<file path="src/rtl/alu_share_arbiter.sv">
// Shares one combinational ALU between two requesters, with round-robin grant and a one-entry response slot.
// Define ALU_SHARE_FIXED_PRIO_EN to build with fixed priority, where req0 always wins over req1.
module alu_share_arbiter #(
  parameter int DATA_W = 32,
  parameter int OP_W   = 3
) (
  input  logic              clk,
  input  logic              reset,
  input  logic              req0_valid,
  output logic              req0_ready,
  input  logic [OP_W-1:0]   req0_op,
  input  logic [DATA_W-1:0] req0_a,
  input  logic [DATA_W-1:0] req0_b,
  input  logic              req1_valid,
  output logic              req1_ready,
  input  logic [OP_W-1:0]   req1_op,
  input  logic [DATA_W-1:0] req1_a,
  input  logic [DATA_W-1:0] req1_b,
  output logic [DATA_W-1:0] alu_a,
  output logic [DATA_W-1:0] alu_b,
  output logic [OP_W-1:0]   alu_op,
  input  logic [DATA_W-1:0] alu_result,
  input  logic              alu_zero,
  output logic              rsp_valid,
  input  logic              rsp_ready,
  output logic              rsp_id,
  output logic [DATA_W-1:0] rsp_result,
  output logic              rsp_zero
);

  typedef enum logic [0:0] {
    EMPTY = 1'b0,
    FULL  = 1'b1
  } state_t;

  state_t state;
  logic   slot_free;
  logic   grant0;
  logic   grant1;
  logic   accept;

`ifndef ALU_SHARE_FIXED_PRIO_EN
  logic   last_grant;
`endif

  assign rsp_valid  = (state == FULL);
  assign slot_free  = (state == EMPTY) || rsp_ready;
  assign accept     = grant0 || grant1;
  assign req0_ready = grant0;
  assign req1_ready = grant1;

  // Grant select; reset suppresses every grant so no requester sees ready.
  always_comb begin
    grant0 = 1'b0;
    grant1 = 1'b0;
    if (slot_free && !reset) begin
      if (req0_valid && req1_valid) begin
`ifdef ALU_SHARE_FIXED_PRIO_EN
        grant0 = 1'b1;
`else
        if (last_grant) begin
          grant0 = 1'b1;
        end else begin
          grant1 = 1'b1;
        end
`endif
      end else if (req0_valid) begin
        grant0 = 1'b1;
      end else if (req1_valid) begin
        grant1 = 1'b1;
      end else begin
        grant0 = 1'b0;
        grant1 = 1'b0;
      end
    end else begin
      grant0 = 1'b0;
      grant1 = 1'b0;
    end
  end

  // Operand/opcode steering to the shared ALU; idle drives zeros.
  always_comb begin
    alu_a  = {DATA_W{1'b0}};
    alu_b  = {DATA_W{1'b0}};
    alu_op = {OP_W{1'b0}};
    case ({grant1, grant0})
      2'b01: begin
        alu_a  = req0_a;
        alu_b  = req0_b;
        alu_op = req0_op;
      end
      2'b10: begin
        alu_a  = req1_a;
        alu_b  = req1_b;
        alu_op = req1_op;
      end
      default: begin
        alu_a  = {DATA_W{1'b0}};
        alu_b  = {DATA_W{1'b0}};
        alu_op = {OP_W{1'b0}};
      end
    endcase
  end

  // Response slot FSM: capture on accept, empty on drain without refill.
  always_ff @(posedge clk) begin
    if (reset) begin
      state      <= EMPTY;
      rsp_id     <= 1'b0;
      rsp_result <= {DATA_W{1'b0}};
      rsp_zero   <= 1'b0;
`ifndef ALU_SHARE_FIXED_PRIO_EN
      last_grant <= 1'b1;
`endif
    end else if (accept) begin
      state      <= FULL;
      rsp_id     <= grant1;
      rsp_result <= alu_result;
      rsp_zero   <= alu_zero;
`ifndef ALU_SHARE_FIXED_PRIO_EN
      last_grant <= grant1;
`endif
    end else begin
      case (state)
        FULL:    state <= rsp_ready ? EMPTY : FULL;
        EMPTY:   state <= EMPTY;
        default: state <= EMPTY;
      endcase
    end
  end

endmodule

</file>
<file path="config.mk">
export PLATFORM = asap7
export DESIGN_NAME = alu_share_arbiter
export DESIGN_NICKNAME = d
export VERILOG_FILES = /design/src/rtl/alu_share_arbiter.sv
export SDC_FILE = /design/constraint.sdc
export NUM_CORES = 1
export LEC_CHECK = 0
export BUFFER_PORTS_ARGS = -buffer_cell BUFx2_ASAP7_75t_R
export CORE_MARGIN = 1
export CORE_UTILIZATION = 43
export CORNER = WC
export CTS_CLUSTER_SIZE = 25
export DETAILED_ROUTE_END_ITERATION = 16
export PLACE_DENSITY = 0.88
export SLEW_MARGIN = 20
export SYNTH_ARGS = -nofsm -noshare
export SYNTH_HDL_FRONTEND = slang
export SYNTH_SLANG_ARGS = --single-unit
</file>
<file path="constraint.sdc">
# times in ps, capacitances in fF
create_clock -name clk -period 550 [get_ports clk]
set_input_delay 27.5 -clock clk [delete_from_list [all_inputs] [get_ports clk]]
set_output_delay 27.5 -clock clk [all_outputs]
set_load 3 [all_outputs]
</file>
Yosys cells after proc, flatten, opt, wreduce, memory -nomap -nowiden
Index checks and enable logic that the tools add are counted.

word-level totals
  register bits after elaboration = 36
  input port bits = 172
  output and inout bits = 104
  logic and storage cells = 28

cells by class
  eq/ne operators = 2
  mux-type cells = 15
  bitwise operators = 1
  reduce and logical (&&, ||, !) cells = 5

operator list
  operator                                                                number
  32-bit one-hot mux with 2 select lines                                  2
  1-bit 2-to-1 mux                                                        11
  3-bit one-hot mux with 2 select lines                                   1
  2-bit by 1-bit equality test with 1-bit output (second input constant)  1
  2-bit equality test (second input constant)                             1
  1-bit logical AND                                                       2
  1-bit logical OR                                                        2
  1-bit one-hot mux with 2 select lines                                   1
  1-bit zero test                                                         1
  1-bit inverter                                                          1

Logic depth before layout (Yosys ltp)
Gate-level depths: netlist (run 1).

  depth in word-level cells = 6
  gate-level depth with buffers = 7
  depth with buffers taken out = 4

Least setup slack after synthesis (run 1)
Ideal clock, no wire load.

  path type = register -> output
  start = reg last_grant
  end = out alu_a[12]
  arrival time = 337.1 ps
  data required time = 522.5 ps
  path slack = 185.4 ps
  stages on the path, launching flop included = 8
  buffers on the path = 3
  cell sequence = DFFHQNx1 > AND2x2 > OR4x1 > INVx3 > BUFx12f > BUFx6f > AO32x1 > BUFx3

between the ends
  longest elaborated chain between the ends = 5
  elaborated cells on any way between the ends = 9
  classes of those cells = eq/ne (2); mux (7)

ends and longest elaborated chain
  element                                                                                       RTL line  source
  start, declared                                                                               43        logic last_grant;
  start signal, assigned                                                                        121       last_grant <= grant1;
  1-bit 2-to-1 mux                                                                              61        if (last_grant) begin
  1-bit 2-to-1 mux                                                                              57        if (req0_valid && req1_valid) begin
  1-bit 2-to-1 mux                                                                              56        if (slot_free && !reset) begin
  2-bit equality test / 2-bit by 1-bit equality test with 1-bit output (equally long branches)  86        case ({grant1, grant0})
  32-bit one-hot mux with 2 select lines (*)                                                    86
  end, declared                                                                                 19        output logic [DATA_W-1:0] alu_a,

Mark *: on every way between the ends. The rest lies on a longest branch, timed or not.

Worst setup path after layout (run 1)
  start = reg last_grant
  end = out alu_a[25]

Same word-level chain as after synthesis.

==> impl_metrics.yaml, run 1 <==
outcome:
  outcome: "completed"
route:
  drtIter0Drc: 136
  drt-total-wl_mm: 1.425
  vias: 4565
  routedWlPerCell_um: 2.202
  drtPass1Iterations: 4
  drc_errors: 0
  drt-m2-wl_um: 429
  route.m4.wl_um: 216
  wl_m3_um: 635
  viasPerCell: 7.056
  ant_nets: 0
logic_synthesis:
  synth_cell_type_count: 18
  async_reset_ff_share_pct: 0
  synth_fp_nets: 532
  ys_seq_area_share_pct: 26.87
  synth.avg_cell_area_um2: 0.1085
  ys_ff_latch: 36
  synth_cells: 360
  synth_top_area_share_pct: 26.87
  synth_ff_type: "DFFHQNx1"
  ys_warn_count: 1
  yosysTopAreaCell: "DFFHQNx1"
  synth.most_common_cell: "BUFx2"
  synthTopCellsByArea: "DFFHQNx1, AO32x1, BUFx2"
  synth_top_cells_by_count: "BUFx2, AO32x1, INVx1"
  syn_area_um2: 39.07
floorplanning:
  initial_utilization_pct: 43.51
  die_area_um2: 133.0
  coreArea_um2: 89.81
  rows: 35
  num_io_pins: 276
  die-width_um: 11.53
  fp.dieH_um: 11.53
critical_path:
  reg2reg_from: "rsp_valid"
  crit_path_end_kind: "output port"
  worstReg2RegEnd: "rsp_result[15]"
  critPathKind: "reg2out"
  crit_chain: "AND2x2 -> OR4x1 -> INVx4 -> AO32x1 -> BUFx2"
  cpPeakStageDelay_ps: 94
  cp_top_family: "simple AND/OR/NAND/NOR gates"
  critPathMaxFanout: 68
  worstPathRequired_ps: 523
  reg2regPathDepth: 4
  crit_arrival_ps: 494
  cp-start-kind: "register"
  cp.buffers_inverters: 2
  cpMaxStageDelayCell: "DFFHQNx1"
  rrSetupSlack_ps: 190
worst_hold_path:
  hold_path_depth: 2
  whs_endpoint: "last_grant"
  worstHoldStart: "reset"
  hp-class: "in2reg"
power_and_ir_drop:
  p_leak_nw: 702.8
  finalPower_uw: 182.8
  p_per_area_mw_per_mm2: 3244
  ir_drop_v: 0.001124
sta:
  layout_min_cycle_time_ps: 521.7
  rsz0062_at_grt: "false"
  slew-limit-headroom_pct: 40.97
  setup_violations: 0
  clock.fmax_mhz: 1917
  fin_setup_tns_ps: 0
  worst_pin_slew_ps: 188.9
  clock_skew_ps: 4.303
  slew_viol_final: 0
  finalHoldViolCount: 0
  fin_crit_sh_pct: 94.85
global_route:
  overflow: 0
  grt_usage_pct: 12.21
  grt_max_degree: 69
  grt_pass1_vias: 4228
  grt_first_pass_wirelength_mm: 2.127
final_layout:
  syn_to_final_growth_pct: 44.18
  nets: 748
  insertedDiodeCount: 0
  fillers: 451
  drive_gt1_share_pct: 57.71
clocking:
  cts_tree: "done"
  clock_path_buffers: 2
  post-cts-setup-buffer-count: 0
  numCtsBuffers: 5
  clk_pin_slew_ps: 49
  cts_sinks: 36
  ctsHtreeMaxLevel: 2
  clockRootBuffer: "BUFx2"
  clk_latency_ps: 77
placement:
  globalplace.congestion: 0.5698
  portBuffers: 275
  dpl.hpwl_mm: 1.078
job:
  cap_violations: 0
==> power breakdown <==
part / internal, mW / switching, mW / leakage (nW)
clock network: 0.0110 / 0.0210 / 8.37
registers: 0.0675 / 0.00384 / 103
logic: 0.0392 / 0.0396 / 592
total: 0.118 / 0.0645 / 703
==> worst register-to-register path: cells and delay by family, from the launching register on <==
family,cells,stage delay [ps]
AND/OR/NAND/NOR,2,122
AO/OA/AOI/OAI,1,28
flip-flops,1,99
buffers and inverters,1,95
==> logic make-up (layout without fill, tap and decap cells) <==
family,Yosys count,after routing,synth area share [%]
DFF,36,36,26.87
AOI/OAI and AO/OA,104,104,28.58
buffers and inverters,146,363,26.53
and+or+nand+nor,74,74,18.02
==> per-layer routing <==
layer,share of wire [%],GRT usage (%)
M2,30,24.32
M7,0,0
M3,45,23.39
M6,0,0
M5,10,7.402
M4,15,5.052
==> metrics by stage <==
step                hold slack [ps]  instance area [um^2]  worst slack, ps  std cells  utilization (%)
floorplan                     56.08                 39.07            185.4        360                -
global placement              82.25                 53.23            117.8        605            59.27
detailed placement            82.94                 53.23            111.2        605            59.27
CTS                           8.821                 56.32            15.20        647            62.71
global route                  6.005                 56.34            12.87        647            62.73
finish                        9.254                 56.34            28.31        647            62.73
==> sequential cells by signal, summed over array words and instances (netlist names) <==
name / count
rsp_zero: 1
rsp_valid: 1
last_grant: 1
rsp_id: 1
rsp_result: 32
==> cell type report <==
cell class	instances	area, um^2	share of cell area, %
Tap cell	70	2.041	3.623
Sequential cell	36	10.50	18.63
Inverter	39	1.764	3.131
Clock inverter	1	0.1021	0.1812
Clock buffer	7	0.5103	0.9058
Multi-Input combinational cell	178	18.21	32.32
Timing Repair Buffer	316	23.21	41.20
==> cell usage in the layout (no fill, tap or decap) <==
cell and count:
BUFx2 319, AO32x1 68, INVx1 37, DFFHQNx1 36, NOR2x1 34, AND4x1 33, AO21x1 33, AND2x2 3
OR2x2 2, OA21x2 2, BUFx6f 2, BUFx3 2, INVx2 1, OR4x1 1, INVx4 1, NAND3x1 1
AO221x1 1, INVx5 1
==> how the worst max path moves through the flow <==
| stage | cells after the start | from | slack, ps | to |
|---|---|---|---|---|
| finish | 5 | last_grant | 28 | alu_a[25] |
| detailed placement | 5 | last_grant | 111 | alu_a[31] |
| global placement | 5 | last_grant | 118 | alu_a[31] |
| global route | 5 | last_grant | 13 | alu_a[25] |
| floorplan | 7 | last_grant | 185 | alu_a[12] |
| CTS | 5 | last_grant | 15 | alu_a[31] |
==> timing repair <==
item	in CTS	in global routing
hold buffers	34	0
hold endpoints to repair	34	0
gates resized for setup	0	1
endpoints found under the setup margin	0	43
Power figures use the tool's default switching activity.
==> run 2: changes to the inputs <==
--- a/config.mk
+++ b/config.mk
@@ -9,9 +9,11 @@
 export CORE_MARGIN = 1
 export CORE_UTILIZATION = 43
 export CORNER = WC
+export CTS_CLUSTER_DIAMETER = 40
 export CTS_CLUSTER_SIZE = 25
 export DETAILED_ROUTE_END_ITERATION = 16
 export PLACE_DENSITY = 0.88
+export RECOVER_POWER = 25
 export SLEW_MARGIN = 20
 export SYNTH_ARGS = -nofsm -noshare
 export SYNTH_HDL_FRONTEND = slang
==> impl_metrics.yaml, run 2 (same netlist as run 1, synthesis figures left out) <==
outcome:
  outcome: "completed"
global_route:
  overflow: 0
  grt_pass1_vias: 4228
  grt_usage_pct: 12.21
  grt_max_degree: 69
  grt_first_pass_wirelength_mm: 2.127
power_and_ir_drop:
  p_comb_share_pct: 43.4
  p_per_area_mw_per_mm2: 3245
  p_int_uw: 117.6
  ir_drop_v: 0.001124
  p_sw_uw: 64.45
  pwr-share-clk_pct: 17.5
  p_seq_share_pct: 39.1
  sw_frac_of_total_pct: 35.27
  p_leak_nw: 702.4
final_layout:
  drive_gt1_share_pct: 57.54
  insertedDiodeCount: 0
  nets: 748
  final_cell_mix: "BUFx2, AO32x1, INVx1"
  multiInputGateArea_um2: 18.21
  register_area_um2: 10.50
  largest_reg_flops: 32
  syn_to_final_growth_pct: 44.14
  fillers: 451
  final_common_cell: "BUFx2"
  regMostFlops: "rsp_result"
route:
  wl_m3_um: 635
  route.m4.wl_um: 216
  top_layer_used: "M5"
  drt-m2-wl_um: 429
  routedWlPerCell_um: 2.202
  viasPerCell: 7.056
  drtIter0Drc: 136
  drtPass1Iterations: 4
  ant_nets: 0
  drc_errors: 0
  vias: 4565
  drt-total-wl_mm: 1.425
floorplanning:
  coreArea_um2: 89.81
  initial_utilization_pct: 43.51
  num_io_pins: 276
  fp.dieH_um: 11.53
  die_area_um2: 133.0
  rows: 35
  die-width_um: 11.53
sta:
  clock_skew_ps: 4.303
  setup_slack_ps: 28.33
  finalHoldViolCount: 0
  fin_setup_tns_ps: 0
  slew_viol_final: 0
  fin_crit_sh_pct: 94.85
  worst_pin_slew_ps: 188.9
  layout_min_cycle_time_ps: 521.7
  clock.fmax_mhz: 1917
  setup_violations: 0
  slew-limit-headroom_pct: 40.97
  rsz0062_at_grt: "false"
clocking:
  clockRootBuffer: "BUFx2"
  clk_latency_ps: 77
  clock_path_buffers: 2
  cts_sinks: 36
  cts_tree: "done"
  numCtsBuffers: 5
  clk_pin_slew_ps: 49
  ctsHtreeMaxLevel: 2
worst_hold_path:
  hp-class: "in2reg"
critical_path:
  worstPathRequired_ps: 523
  critPathMaxFanout: 68
  crit_chain: "AND2x2 -> OR4x1 -> INVx4 -> AO32x1 -> BUFx2"
  cp-start-kind: "register"
  critPathKind: "reg2out"
  cpPeakStageDelay_ps: 94
  cpMaxStageDelayCell: "DFFHQNx1"
  crit_path_end_kind: "output port"
  crit_arrival_ps: 494
  cp.buffers_inverters: 2
  cp_top_family: "simple AND/OR/NAND/NOR gates"
placement:
  dpl.hpwl_mm: 1.078
  preCtsSetupSlack_ps: 111.2
  portBuffers: 275
  globalplace.congestion: 0.5698
job:
  cap_violations: 0
## run 2: cell count changes in the layout (fill, tap and decap cells not counted)
cell   before  now
INVx2       1    0
INVx1      37   38
## run 2: metrics by stage
| step | cells | hold WS (ps) | util [%] | power [mW] | instance area, um^2 |
|---|---|---|---|---|---|
| finish | 647 | 7.832 | 62.71 | 0.1828 | 56.32 |
| global route | 647 | 4.585 | 62.71 | 0.1881 | 56.32 |
| CTS | 647 | 8.821 | 62.71 | 0.1822 | 56.32 |
| detailed placement | 605 | 82.94 | 59.27 | 0.1492 | 53.23 |
| global placement | 605 | 82.25 | 59.27 | 0.1484 | 53.23 |
| floorplan | 360 | 56.08 | - | 0.1268 | 39.07 |
## run 2: final timing paths
path | cells past startpoint | from | slack [ps] | endpoint
worst max-delay path | 5 | last_grant | 28 | alu_a[25]
worst min-delay path | 2 | reset | 8 | last_grant
worst max register to register | 4 | rsp_valid | 190 | rsp_result[15]
worst min register to register | 2 | rsp_id | 102 | rsp_id
## run 2: layer usage
metal | track usage, % | vias to the layer above
M4 | 5.052 | 158
M5 | 7.402 | 0
M2 | 24.32 | 2194
M6 | 0 | 0
M3 | 23.39 | 537
M1 | - | 1676
M7 | 0 | -
## run 2: layout make-up
type / instances / share of cell area [%]
Clock buffer: 7 / 0.9060
Clock inverter: 1 / 0.1812
Inverter: 39 / 3.106
Multi-Input combinational cell: 178 / 32.33
Sequential cell: 36 / 18.64
Tap cell: 70 / 3.624
Timing Repair Buffer: 316 / 41.21
## run 2: power groups by stage
stage | Combinational, mW | Clock [mW] | Sequential (mW)
global placement | 0.0747 | 0 | 0.0737
global route | 0.0824 | 0.0339 | 0.0718
finish | 0.0793 | 0.0320 | 0.0714
detailed placement | 0.0755 | 0 | 0.0737
CTS | 0.0790 | 0.0318 | 0.0713
floorplan | 0.0535 | 0 | 0.0733
## run 2: worst register-to-register path: cells and delay by family, from the launching register on
kind / cells / stage delay [ps]
buffers and inverters: 1 / 95
DFF: 1 / 99
and+or+nand+nor: 2 / 122
AOI/OAI and AO/OA: 1 / 28
## run 2: what timing repair did
action	in CTS	in global routing
setup buffers	0	0
resized for setup	0	1
endpoints found under the setup margin	0	43
hold endpoints to repair	34	0
hold buffers	34	0
==> run 3: changes to the inputs <==
==> constraint.sdc (replaced) <==
# times in ps, capacitances in fF
create_clock -name clk -period 610 [get_ports clk]
set_input_delay 30.5 -clock clk [delete_from_list [all_inputs] [get_ports clk]]
set_output_delay 30.5 -clock clk [all_outputs]
set_load 3 [all_outputs]
==> impl_metrics.yaml, run 3 (same netlist as run 1, synthesis figures left out) <==
outcome:
  outcome: "completed"
sta:
  fin_setup_tns_ps: 0
  setup_violations: 0
  slew_viol_final: 0
  fin_crit_sh_pct: 90.24
  worst_pin_slew_ps: 209.1
  slew-limit-headroom_pct: 34.65
  layout_min_cycle_time_ps: 550.5
  clock_skew_ps: 4.226
  rsz0062_at_grt: "false"
  finalHoldViolCount: 0
  setup_slack_ps: 59.53
  clock.fmax_mhz: 1817
final_layout:
  syn_to_final_growth_pct: 44.48
  final_common_cell: "BUFx2"
  insertedDiodeCount: 0
  fillers: 427
  final_cell_mix: "BUFx2, AO32x1, INVx1"
  largest_reg_flops: 32
  regMostFlops: "rsp_result"
  nets: 749
  drive_gt1_share_pct: 57.54
route:
  routedWlPerCell_um: 2.178
  drc_errors: 0
  ant_nets: 0
  drtIter0Drc: 95
  drtPass1Iterations: 4
  vias: 4492
  viasPerCell: 6.943
  drt-total-wl_mm: 1.409
floorplanning:
  die-width_um: 11.53
  initial_utilization_pct: 43.51
  die_area_um2: 133.0
  coreArea_um2: 89.81
  fp.dieH_um: 11.53
  num_io_pins: 276
  rows: 35
critical_path:
  critPathMaxFanout: 68
  critical_path.startpoint: "last_grant"
  worstPathRequired_ps: 580
  reg2regPathDepth: 5
  critPathKind: "reg2out"
  cp-start-kind: "register"
  reg2reg_from: "rsp_valid"
  worstReg2RegEnd: "rsp_zero"
  crit_path_end_kind: "output port"
  crit_arrival_ps: 520
  rrSetupSlack_ps: 147
  crit_end: "alu_a[31]"
clocking:
  numCtsBuffers: 5
  clk_latency_ps: 73
  clock_path_buffers: 2
  cts_tree: "done"
  post-cts-setup-buffer-count: 0
  ctsHtreeMaxLevel: 2
  cts_sinks: 36
  clk_pin_slew_ps: 50
  clockRootBuffer: "BUFx2"
worst_hold_path:
  hp-class: "in2reg"
placement:
  globalplace.congestion: 0.5772
  portBuffers: 275
  preCtsSetupSlack_ps: 158.9
  dpl.hpwl_mm: 1.087
global_route:
  grt_first_pass_wirelength_mm: 2.072
  grt_usage_pct: 11.73
  overflow: 0
  grt_max_degree: 69
  grt_pass1_vias: 4220
power_and_ir_drop:
  p_leak_nw: 707.4
  p_per_area_mw_per_mm2: 2949
  ir_drop_v: 0.001169
job:
  cap_violations: 0
run 3: cell count changes in the layout (fill, tap and decap cells not counted):
| cell | change |
|---|---|
| INVx4 | -1 |
| INVx3 | +1 |
| BUFx2 | +1 |
| BUFx6f | -1 |
| BUFx3 | -1 |
| BUFx10 | +2 |
| INVx5 | -1 |
run 3: worst min-delay path by stage:
stage                         startpoint        endpoint  slack [ps]  cells past startpoint
after floorplan            alu_result[0]   rsp_result[0]          59                      2
after global placement    alu_result[26]  rsp_result[26]          85                      3
after detailed placement   alu_result[2]   rsp_result[2]          86                      3
after CTS                 alu_result[13]  rsp_result[13]           1                      3
after global routing      alu_result[28]  rsp_result[28]          19                      4
final                     alu_result[11]  rsp_result[11]          22                      4
run 3: layer usage:
layer  wire length (um)  global-route usage, %
M3                  656                  22.82
M6                    0                      0
M4                  218                  5.142
M7                    0                      0
M2                  412                  23.64
M5                  121                  6.039
run 3: worst max-delay path, stage by stage (launching register included):
cell	delay [ps]
DFFHQNx1	94
AND2x2	41
OR4x1	76
INVx3	91
AO32x1	81
BUFx2	42
run 3: per-stage QoR:
step	hold WS [ps]	cells	power (mW)	instance area [um^2]	util, %
final	22.14	647	0.1665	56.45	62.86
after global routing	18.88	647	0.1710	56.45	62.86
after CTS	1.115	642	0.1657	56.10	62.47
after detailed placement	85.97	606	0.1351	53.35	59.40
after global placement	85.42	604	0.1335	53.00	59.01
after floorplan	59.08	360	0.1144	39.07	-
run 3: power breakdown:
group | internal (mW) | switching [mW]
registers | 0.0608 | 0.00356
clock network | 0.0132 | 0.0168
logic | 0.0356 | 0.0358
run 3: layout make-up:
| type | instances | area (um^2) | share of cell area [%] |
|---|---|---|---|
| well taps | 70 | 2.041 | 3.616 |
| repair buffers | 317 | 23.33 | 41.32 |
| inverters | 39 | 1.735 | 3.073 |
| flip-flops and latches | 36 | 10.50 | 18.60 |
| clock buffers | 7 | 0.6415 | 1.136 |
| multi-input cells | 178 | 18.21 | 32.26 |
run 3: repair_timing:
item                      4_1_cts  5_1_grt
hold buffers                   29        5
resized for setup               0        0
hold endpoints to repair       29        5
